## src/rtl/apu_timing_pkg.sv

```systemverilog
// Shared timing constants for the APU frame scheduler.
// Step masks use bit n for sequencer step n; the constants are the
// default divisors and increments for a 12.288 MHz ac97_bitclk.
package apu_timing_pkg;

  // Steps on which each channel timing event fires
  localparam logic [7:0] LEN_STEP_MASK   = 8'b0101_0101;
  localparam logic [7:0] SWEEP_STEP_MASK = 8'b0100_0100;
  localparam logic [7:0] ENV_STEP_MASK   = 8'b1000_0000;

  // 12.288 MHz / 512 Hz frame-sequencer rate
  localparam int FRAME_DIV = 24000;

  // Modulo accumulators: 12.288 MHz * INC / MOD gives the strobe rate
  localparam int NCO_MOD   = 375;
  localparam int NCO_INC12 = 4;
  localparam int NCO_INC3  = 2;

endpackage

```

## src/rtl/apu_nco_tick.sv

```systemverilog
// Modulo accumulator that emits a one-cycle tick whenever the running sum
// crosses MOD, giving an average rate of f_clk * INC / MOD with no drift.
// Only reset clears the accumulator; nothing else disturbs its phase.
module apu_nco_tick #(
  parameter int MOD = 375,
  parameter int INC = 4
) (
  input  logic ac97_bitclk,
  input  logic reset,
  output logic tick
);

  localparam int W = $clog2(MOD + INC);

  logic [W-1:0] acc;
  logic [W-1:0] sum;

  // Candidate next value before the modulo fold
  always_comb begin
    sum = acc + W'(INC);
  end

  // Fold the sum back into range and flag the crossing as a tick
  always_ff @(posedge ac97_bitclk) begin
    if (reset) begin
      acc  <= '0;
      tick <= 1'b0;
    end else if (sum >= W'(MOD)) begin
      acc  <= sum - W'(MOD);
      tick <= 1'b1;
    end else begin
      acc  <= sum;
      tick <= 1'b0;
    end
  end

endmodule

```

## src/rtl/apu_frame_scheduler.sv

```systemverilog
// Single-clock timing scheduler for the sound channels. Every channel
// timing event is a one-cycle enable pulse in the ac97_bitclk domain.
// Define APU_FRAME_SCHED_FASTSIM_EN to divide the frame divisor by 1000
// so simulations reach envelope steps quickly; leave it undefined for
// synthesis.
module apu_frame_scheduler
  import apu_timing_pkg::LEN_STEP_MASK,
         apu_timing_pkg::SWEEP_STEP_MASK,
         apu_timing_pkg::ENV_STEP_MASK;
#(
  parameter int FRAME_DIV = apu_timing_pkg::FRAME_DIV,
  parameter int NCO_MOD   = apu_timing_pkg::NCO_MOD,
  parameter int NCO_INC12 = apu_timing_pkg::NCO_INC12,
  parameter int NCO_INC3  = apu_timing_pkg::NCO_INC3
) (
  input  logic       ac97_bitclk,
  input  logic       reset,
  input  logic       master_sound_enable,
  input  logic       seq_resync,
  output logic       frame_tick,
  output logic       length_tick,
  output logic       sweep_tick,
  output logic       env_tick,
  output logic       freq12_tick,
  output logic       freq3_tick,
  output logic [2:0] step
);

`ifdef APU_FRAME_SCHED_FASTSIM_EN
  localparam int EFF_DIV = FRAME_DIV / 1000;
`else
  localparam int EFF_DIV = FRAME_DIV;
`endif

  localparam int PW = (EFF_DIV > 1) ? $clog2(EFF_DIV) : 1;
  localparam logic [PW-1:0] PRESC_LAST = PW'(EFF_DIV - 1);

  logic [PW-1:0] prescaler;

  // Frame sequencer: prescaler wrap executes the current step and advances it;
  // a disabled master or a resync holds/restarts the sequence at step 0
  always_ff @(posedge ac97_bitclk) begin
    if (reset || !master_sound_enable || seq_resync) begin
      prescaler   <= '0;
      step        <= 3'd0;
      frame_tick  <= 1'b0;
      length_tick <= 1'b0;
      sweep_tick  <= 1'b0;
      env_tick    <= 1'b0;
    end else if (prescaler == PRESC_LAST) begin
      prescaler   <= '0;
      step        <= step + 3'd1;
      frame_tick  <= 1'b1;
      length_tick <= LEN_STEP_MASK[step];
      sweep_tick  <= SWEEP_STEP_MASK[step];
      env_tick    <= ENV_STEP_MASK[step];
    end else begin
      prescaler   <= prescaler + PW'(1);
      frame_tick  <= 1'b0;
      length_tick <= 1'b0;
      sweep_tick  <= 1'b0;
      env_tick    <= 1'b0;
    end
  end

  apu_nco_tick #(
    .MOD (NCO_MOD),
    .INC (NCO_INC12)
  ) u_nco12 (
    .ac97_bitclk (ac97_bitclk),
    .reset       (reset),
    .tick        (freq12_tick)
  );

  apu_nco_tick #(
    .MOD (NCO_MOD),
    .INC (NCO_INC3)
  ) u_nco3 (
    .ac97_bitclk (ac97_bitclk),
    .reset       (reset),
    .tick        (freq3_tick)
  );

endmodule
```

## config.mk

```make
export PLATFORM = ihp-sg13g2
export DESIGN_NAME = apu_frame_scheduler
export DESIGN_NICKNAME = d
export VERILOG_FILES = /design/src/rtl/apu_timing_pkg.sv /design/src/rtl/apu_nco_tick.sv /design/src/rtl/apu_frame_scheduler.sv
export SDC_FILE = /design/constraint.sdc
export NUM_CORES = 1
export LEC_CHECK = 0
export ABC_CLOCK_PERIOD_IN_PS = 2000
export BUFFER_PORTS_ARGS = -buffer_cell sg13g2_buf_2
export CORE_AREA = 18 18 119 122
export CTS_CLUSTER_SIZE = 8
export DETAILED_ROUTE_END_ITERATION = 8
export DIE_AREA = 0 0 137 140
export MAX_ROUTING_LAYER = Metal4
export PLACE_DENSITY_LB_ADDON = 0.1
export SLEW_MARGIN = 15
export SYNTH_ARGS = -nofsm -noshare
export SYNTH_HDL_FRONTEND = slang
export SYNTH_SLANG_ARGS = --single-unit
```

## constraint.sdc

```tcl
create_clock -name ac97_bitclk -period 2 [get_ports ac97_bitclk]
set_clock_uncertainty 0.1 [all_clocks]
set_input_delay 0.1 -clock ac97_bitclk [delete_from_list [all_inputs] [get_ports ac97_bitclk]]
set_output_delay 0.1 -clock ac97_bitclk [all_outputs]
set_load 0.01 [all_outputs]
```

==> out/summary.log, run 1 <==
INFO  layout         layout-drive-gt1-share=8.306%
INFO  yosys          synth-warning-count=1
INFO  routing        detail_route.wirelength=5541microns
INFO  global_routing maximum_number_of_pins_on_one_net_before_global_route_repair=9
INFO  worst_setup_path cp_cell_sequence=nand4_1 > nor3_2 > nand2_2 > nand2b_1 > buf_1 > nor2_1
INFO  timing         grt_setup_unrepaired=no
INFO  timing         timing.fmax=0.6660GHz
INFO  timing         setup-tns-final=0ns
INFO  min_path       worst_hold_path_type=input port to flop
INFO  worst_setup_path worstSetupPathType=flop to flop
INFO  routing        avgRoutedWirePerCell=18.41microns
INFO  timing         max_slew.worst_pin.slew=0.3117ns
INFO  routing        routed.top_layer=Metal4
INFO  min_path       hold_path_end=u_nco3.acc[0]$_SDFFE_PP0P_
INFO  die            die_width=137microns
INFO  timing         timing.slew.headroom=87.57%
INFO  global_routing grt_total_ovfl=0
INFO  routing        post-route-drc-count=0
INFO  worst_setup_path setup.worst_path.end_class=flop
INFO  routing        num_vias=1,648
INFO  die            core-area=10,240squm
INFO  worst_setup_path worst_r2r_path_depth=6
INFO  clocking       cts_hold_repair.buffers=0
INFO  die            ioPinCount=13
INFO  clocking       postCtsSetupRepairBufs=0
INFO  layout         stdcell_count=301
INFO  min_path       hold_start=reset
INFO  worst_setup_path worst-path-buf-inv=1
INFO  global_routing grt_pass1_wl=9388microns
INFO  yosys          synth_register_bits=42
INFO  worst_setup_path path_delay_family=simple AND/OR/NAND/NOR gates
INFO  power          power-per-cell-area=351.5nW/um^2
INFO  routing        routedLengthmetal2=2989microns
INFO  die            tapCellCount=0
INFO  layout         final_nets=301
INFO  routing        drt_first_pass_iters=4
INFO  yosys          synth-seq-area-share=52.14%
INFO  worst_setup_path critical-path-max-stage-delay=0.30ns
INFO  flow_run       timing.max_cap.violations=0
INFO  timing         final-max-slew-violation-count=0
INFO  routing        detailroute.wirelength.metal3=2540microns
INFO  layout         sequential_cell_area=2058squm
INFO  worst_setup_path worst_ep_arrival=1.51ns
INFO  worst_setup_path crit-reg2reg-launch=prescaler[0]$_SDFF_PP0_
INFO  routing        drtIter0Drc=69
INFO  timing         finalCritPeriodShare=75.07%
INFO  min_path       worst_hold_path_cell_count=3
INFO  clocking       worst_setup_hold_path_clk_slew=0.04ns
INFO  placement      place.gp.congestion=0.5774
INFO  clocking       cts_max_path_buffers=2
INFO  power          ir_drop=1.846mV
INFO  clocking       tritoncts=built
INFO  yosys          distinct_cell_type_count_of_the_synthesized_netlist=31
INFO  run_status     status=completed
INFO  layout         flow.area_growth_from_synthesis=13.79%
INFO  power          totalPowerFinal=1.579mW
INFO  global_routing grt_usage=6.018%
INFO  routing        dr_wl_metal4=11microns
INFO  worst_setup_path timing.critical_path.required=2.01ns
INFO  timing         timing.final.setup_violations=0
INFO  clocking       cts.sink_count=42
INFO  clocking       cts_made_buffers=9
INFO  timing         hold_vio_cnt_final=0
INFO  worst_setup_path setup.worst_path.start=prescaler[0]$_SDFF_PP0_
INFO  die            initial_utilization=38.54%
INFO  power          leakage=367.6nW
INFO  worst_setup_path crit_fanout=7
INFO  routing        post_drt_via_cell_ratio=5.475
INFO  layout         layout_common_cells=sg13g2_dfrbpq_1 (42), sg13g2_tiehi (42), sg13g2_nor2_1 (31), sg13g2_nand3_1 (18), sg13g2_inv_1 (16)
INFO  global_routing antenna_found_initial=0
INFO  timing         layout_min_cycle_time=1.501ns
INFO  worst_setup_path rrSetupSlack=0.50ns
INFO  layout         diodes=0
INFO  yosys          post_synth.cell_area_avg=16.86squm
INFO  placement      dp_hpwl=3942microns
INFO  placement      place.detailed.instances=286
INFO  worst_setup_path timing.critical_path.slowest_stage_cell=sg13g2_nand4_1
INFO  die            die_y=140microns
INFO  placement      place.port_buffers=12
INFO  worst_setup_path worstSetupStartpointType=flop
INFO  yosys          synth_area=3946squm
INFO  routing        detail-route-antenna-nets=0
INFO  yosys          synth_cells=234
INFO  die            total_die_area=19,180squm
INFO  timing         fanout_violations=0
INFO  global_routing grt_pass1_vias=1,706
INFO  clocking       clock_latency=0.23ns
INFO  clocking       ctsRootBufferMaster=sg13g2_buf_4
INFO  die            rows=27
INFO  clocking       ctsResizeCount=0
INFO  clocking       cts.htree.levels=3
INFO  layout         filler_cell_count=647
INFO  worst_setup_path rr_endpoint=prescaler[0]$_SDFF_PP0_
INFO  layout         area_of_combinational_cells_with_multiple_inputs=1751squm
[Yosys cell counts]
cell | n | share of area (%)
sg13g2_dfrbpq_1 | 42 | 52
sg13g2_tiehi | 1 | 0.18
sg13g2_nand2_2 | 1 | 0.28
sg13g2_or2_1 | 1 | 0.23
sg13g2_inv_1 | 10 | 1.4
sg13g2_a21oi_1 | 12 | 2.8
sg13g2_a22oi_1 | 4 | 1.1
sg13g2_and3_1 | 5 | 1.6
sg13g2_buf_2 | 1 | 0.23
sg13g2_a21o_1 | 2 | 0.64
sg13g2_o21ai_1 | 12 | 2.8
sg13g2_xnor2_1 | 8 | 2.9
sg13g2_nand2_1 | 15 | 2.8
sg13g2_mux2_1 | 2 | 0.92
sg13g2_xor2_1 | 15 | 5.5
sg13g2_nor4_1 | 1 | 0.28
sg13g2_nor3_1 | 7 | 1.6
sg13g2_or3_1 | 4 | 1.3
sg13g2_buf_1 | 6 | 1.1
sg13g2_nor2_1 | 31 | 5.7
sg13g2_buf_8 | 1 | 0.60
sg13g2_nand2b_1 | 4 | 0.92
sg13g2_nor3_2 | 2 | 0.83
sg13g2_nand4_1 | 9 | 2.5
sg13g2_nor2b_1 | 3 | 0.69
sg13g2_nor2_2 | 1 | 0.28
sg13g2_nand3b_1 | 3 | 0.97
sg13g2_and2_1 | 8 | 1.8
sg13g2_a221oi_1 | 4 | 1.5
sg13g2_nand3_1 | 18 | 4.1
sg13g2_and4_1 | 1 | 0.37
[area by class of cell]
type                            count  area share (%)
Clock inverter                      6          0.7273
Tie cell                           42           6.788
Inverter                           10           1.212
Clock buffer                        9           2.909
Multi-Input combinational cell    173           38.99
Timing Repair Buffer               19           3.556
Sequential cell                    42           45.82
[registers in the layout (all words and copies together), names as in the netlist]
signal        count
prescaler        15
u_nco12.acc       9
u_nco3.acc        9
step              3
env_tick          1
frame_tick        1
length_tick       1
sweep_tick        1
u_nco12.tick      1
u_nco3.tick       1
[metal layers]
layer | up-vias | global-route usage [%]
Metal5 | - | -
Metal4 | 0 | 0
Metal3 | 4 | 6.811
Metal2 | 718 | 10.95
Metal1 | 926 | -
[worst max-delay path by stage]
stage | endpoint | slack (ns) | cells after the start
after detailed placement | prescaler[7]$_SDFF_PP0_ | 0.48 | 6
after global placement | prescaler[7]$_SDFF_PP0_ | 0.53 | 6
after floorplan | prescaler[10]$_SDFF_PP0_ | 0.79 | 6
final | prescaler[0]$_SDFF_PP0_ | 0.50 | 6
after CTS | prescaler[0]$_SDFF_PP0_ | 0.44 | 6
after global routing | prescaler[7]$_SDFF_PP0_ | 0.30 | 6
[cells by family after synthesis]
| family | synth area share, % |
|---|---|
| and+or+nand+nor | 26.25 |
| DFF | 52.14 |
| AOI/OAI and AO/OA | 8.732 |
| xor gates and xnor gates | 8.460 |
| buffers and inverters | 3.310 |
| muxes | 0.9196 |
| other | 0.1839 |
[power by group]
| group | switching, mW | internal [mW] |
|---|---|---|
| Clock | 0.201 | 0.174 |
| Sequential | 0.00953 | 1.15 |
| Combinational | 0.0321 | 0.0158 |
| Total | 0.243 | 1.34 |
[through the flow]
stage | instance area, sq um | hold WS, ns | setup WS, ns | util [%]
floorplan | 4244 | 0.1661 | 0.7915 | -
global placement | 4327 | 0.2024 | 0.5305 | 42.26
detailed placement | 4327 | 0.2086 | 0.4809 | 42.26
CTS | 4491 | 0.003448 | 0.4421 | 43.86
global route | 4491 | 0.002418 | 0.3006 | 43.86
finish | 4491 | 0.01560 | 0.4985 | 43.86
[worst reg2reg max path: stages, from the launching register on]
cell	delay [ns]
sg13g2_dfrbpq_1	0.23
sg13g2_nand4_1	0.30
sg13g2_nor3_2	0.22
sg13g2_nand2_2	0.13
sg13g2_nand2b_1	0.17
sg13g2_buf_1	0.17
sg13g2_nor2_1	0.06
No activity file was read; power rests on OpenSTA's default activity.
==> run 2: changes to the inputs <==
- ABC_CLOCK_PERIOD_IN_PS: 2000 -> 1300
- clock period: 2 -> 1.3 ns (I/O delays scaled with it)
==> out/summary.log, run 2 (synthesis results as in run 1) <==
INFO  run_status     status=completed [unchanged]
INFO  routing        drtIter0Drc=87 [was 69]
INFO  layout         layout_common_cells=sg13g2_tiehi (42), sg13g2_dfrbpq_1 (41), sg13g2_nor2_1 (31), sg13g2_buf_1 (30), sg13g2_nand3_1 (18) [was sg13g2_dfrbpq_1 (42), sg13g2_tiehi (42), sg13g2_nor2_1 (31), sg13g2_nand3_1 (18), sg13g2_inv_1 (16)]
INFO  layout         max_reg_flops=15 [unchanged]
INFO  placement      dp_hpwl=4216microns [was 3942 microns]
INFO  worst_setup_path path_delay_family=simple AND/OR/NAND/NOR gates [unchanged]
INFO  die            die_width=137microns [unchanged]
INFO  global_routing maximum_number_of_pins_on_one_net_before_global_route_repair=9 [unchanged]
INFO  layout         layout-drive-gt1-share=9.146% [was 8.306%]
INFO  min_path       worst_hold_path_type=input port to flop [unchanged]
INFO  die            tapCellCount=0 [unchanged]
INFO  power          power.sequential.fraction=72.8% [was 73.2%]
INFO  worst_setup_path crit_fanout=4 [was 7]
INFO  timing         timing.final.setup_violations=0 [unchanged]
INFO  die            die_y=140microns [unchanged]
INFO  global_routing grt_total_ovfl=0 [unchanged]
INFO  clocking       ctsRootBufferMaster=sg13g2_buf_4 [unchanged]
INFO  power          p_clk_share=23.9% [was 23.8%]
INFO  worst_setup_path critical-path-max-stage-delay=0.21ns [was 0.30 ns]
INFO  die            rows=27 [unchanged]
INFO  global_routing grt_pass1_vias=1,761 [was 1,706]
INFO  placement      place.gp.congestion=0.5762 [was 0.5774]
INFO  worst_setup_path timing.critical_path.slowest_stage_cell=sg13g2_dfrbpq_1 [was sg13g2_nand4_1]
INFO  timing         finalCritPeriodShare=92.82% [was 75.07%]
INFO  power          power-per-cell-area=517.2nW/um^2 [was 351.5 nW/um^2]
INFO  timing         grt_setup_unrepaired=no [unchanged]
INFO  power          ir_drop=2.805mV [was 1.846 mV]
INFO  worst_setup_path setup.worst_path.end_class=flop [unchanged]
INFO  timing         worst_hold_slack_across_all_endpoints=0.1187ns [was 0.01560 ns]
INFO  power          p_comb_share=3.4% [was 3.0%]
INFO  timing         final-max-slew-violation-count=0 [unchanged]
INFO  worst_setup_path worstSetupStartpointType=flop [unchanged]
INFO  routing        post-route-drc-count=0 [unchanged]
INFO  power          leakage=354.3nW [was 367.6 nW]
INFO  routing        num_vias=1,705 [was 1,648]
INFO  worst_setup_path worstSetupPathType=flop to flop [unchanged]
INFO  worst_setup_path cp_cell_sequence=nand4_1 > nor3_2 > buf_1 > nand4_1 > xor2_1 > nor2_1 [was nand4_1 > nor3_2 > nand2_2 > nand2b_1 > buf_1 > nor2_1]
INFO  clocking       worst_setup_hold_path_clk_slew=0.04ns [about the same]
INFO  routing        drt_first_pass_iters=4 [unchanged]
INFO  worst_setup_path worst-path-buf-inv=1 [unchanged]
INFO  layout         filler_cell_count=651 [was 647]
INFO  layout         register_bank_with_the_most_flops=prescaler [unchanged]
INFO  timing         setup-tns-final=0ns [unchanged]
INFO  routing        detail-route-antenna-nets=0 [unchanged]
INFO  clocking       cts_max_path_buffers=2 [unchanged]
INFO  timing         timing.slew.headroom=87.78% [was 87.57%]
INFO  timing         fanout_violations=0 [unchanged]
INFO  die            total_die_area=19,180squm [unchanged]
INFO  die            core-area=10,240squm [unchanged]
INFO  layout         flow.area_growth_from_synthesis=19.49% [was 13.79%]
INFO  layout         final_nets=328 [was 301]
INFO  timing         layout_min_cycle_time=1.207ns [was 1.501 ns]
INFO  worst_setup_path critical_path.most_common_cell=sg13g2_nand4_1
INFO  clocking       clock_latency=0.23ns [about the same]
INFO  placement      place.port_buffers=12 [unchanged]
INFO  worst_setup_path timing.critical_path.required=1.31ns [was 2.01 ns]
INFO  clocking       tritoncts=built [unchanged]
INFO  timing         timing.fmax=0.8287GHz [was 0.6660 GHz]
INFO  die            ioPinCount=13 [unchanged]
INFO  global_routing antenna_found_initial=0 [unchanged]
INFO  global_routing grt_usage=6.194% [was 6.018%]
INFO  layout         diodes=0 [unchanged]
INFO  die            initial_utilization=38.54% [unchanged]
INFO  power          total_switching_power=0.3787mW [was 0.2427 mW]
INFO  worst_setup_path worst_ep_arrival=1.21ns [was 1.51 ns]
INFO  routing        avgRoutedWirePerCell=17.28microns [was 18.41 microns]
INFO  clocking       cts_made_buffers=9 [unchanged]
INFO  layout         final_common_cell=sg13g2_tiehi
INFO  power          switching_share=15.52% [was 15.38%]
INFO  flow_run       timing.max_cap.violations=0 [unchanged]
INFO  timing         hold_vio_cnt_final=0 [unchanged]
INFO  clocking       cts.sink_count=42 [unchanged]
INFO  timing         max_slew.worst_pin.slew=0.3065ns [was 0.3117 ns]
INFO  worst_setup_path rrSetupSlack=0.09ns [was 0.50 ns]
INFO  power          cellInternalPower=2.060mW [was 1.335 mW]
INFO  clocking       cts.htree.levels=3 [unchanged]
INFO  layout         layout_top_registers=prescaler x15, u_nco12.acc x9, u_nco3.acc x9 [unchanged]
INFO  global_routing grt_pass1_wl=9626microns [was 9388 microns]
INFO  routing        post_drt_via_cell_ratio=5.198 [was 5.475]
INFO  routing        detail_route.wirelength=5669microns [was 5541 microns]
[run 2: cell count changes in the layout (fill, tap and decap cells not counted)]
cell,delta
sg13g2_buf_2,+2
sg13g2_dlygate4sd3_1,+1
sg13g2_buf_1,+23
sg13g2_buf_4,+1
sg13g2_nor3_2,+1
sg13g2_nor3_1,-1
sg13g2_dfrbpq_2,+1
sg13g2_dfrbpq_1,-1
[run 2: worst min-delay path: stages]
cell and delay (ns):
sg13g2_buf_2 0.06, sg13g2_nand3_1 0.05, sg13g2_nand2b_1 0.08, sg13g2_buf_2 0.11, sg13g2_nor2_1 0.05
[run 2: area by class of cell]
| class | count | area (sq um) | share of cell area (%) |
|---|---|---|---|
| Clock buffer | 9 | 130.6 | 2.770 |
| Clock inverter | 6 | 32.66 | 0.6926 |
| Inverter | 10 | 54.43 | 1.154 |
| Multi-Input combinational cell | 173 | 1758 | 37.28 |
| Sequential cell | 42 | 2059 | 43.67 |
| Tie cell | 42 | 304.8 | 6.464 |
| Timing Repair Buffer | 46 | 375.6 | 7.965 |
[run 2: power by group through the flow]
stage          Clock, mW  Combinational [mW]  Sequential [mW]
2_1_floorplan          0              0.0610             1.80
3_3_place_gp           0              0.0806             1.80
3_5_place_dp           0              0.0797             1.80
4_1_cts            0.607              0.0819             1.77
5_1_grt            0.664              0.0957             1.77
6_report           0.582              0.0826             1.77
[run 2: repair_timing]
item | in CTS | in global routing
endpoints found under the hold margin | 2 | 0
setup buffers | 0 | 5
gates resized for setup | 0 | 4
setup endpoints to repair | 0 | 12
hold buffers | 1 | 0
[run 2: metrics by stage]
stage          area (sq um)  power (mW)  worst slack, ns  utilization [%]  instances
2_1_floorplan          4244       1.857          0.09145                -        275
3_3_place_gp           4480       1.879          0.07654            43.75        307
3_5_place_dp           4480       1.878          0.05664            43.75        307
4_1_cts                4659       2.462          0.04159            45.51        323
5_1_grt                4716       2.533         0.001010            46.06        328
6_report               4716       2.439          0.09334            46.06        328
[run 2: worst paths after layout]
check / startpoint / to / cells past startpoint
worst max-delay path: prescaler[7]$_SDFF_PP0_ / step[2]$_SDFFE_PP0P_ / 6
worst min register to register: step[2]$_SDFFE_PP0P_ / env_tick$_SDFF_PP0_ / 1
worst min-delay path: master_sound_enable / prescaler[6]$_SDFF_PP0_ / 5
worst max register to register: prescaler[7]$_SDFF_PP0_ / step[2]$_SDFFE_PP0P_ / 6
[run 2: routing by layer]
layer	routed length [microns]	global-route usage, %	vias to the layer above
Metal1	-	-	981
Metal2	3141	11.42	709
Metal3	2485	6.901	15
Metal4	42	0	0
Metal5	0	-	-
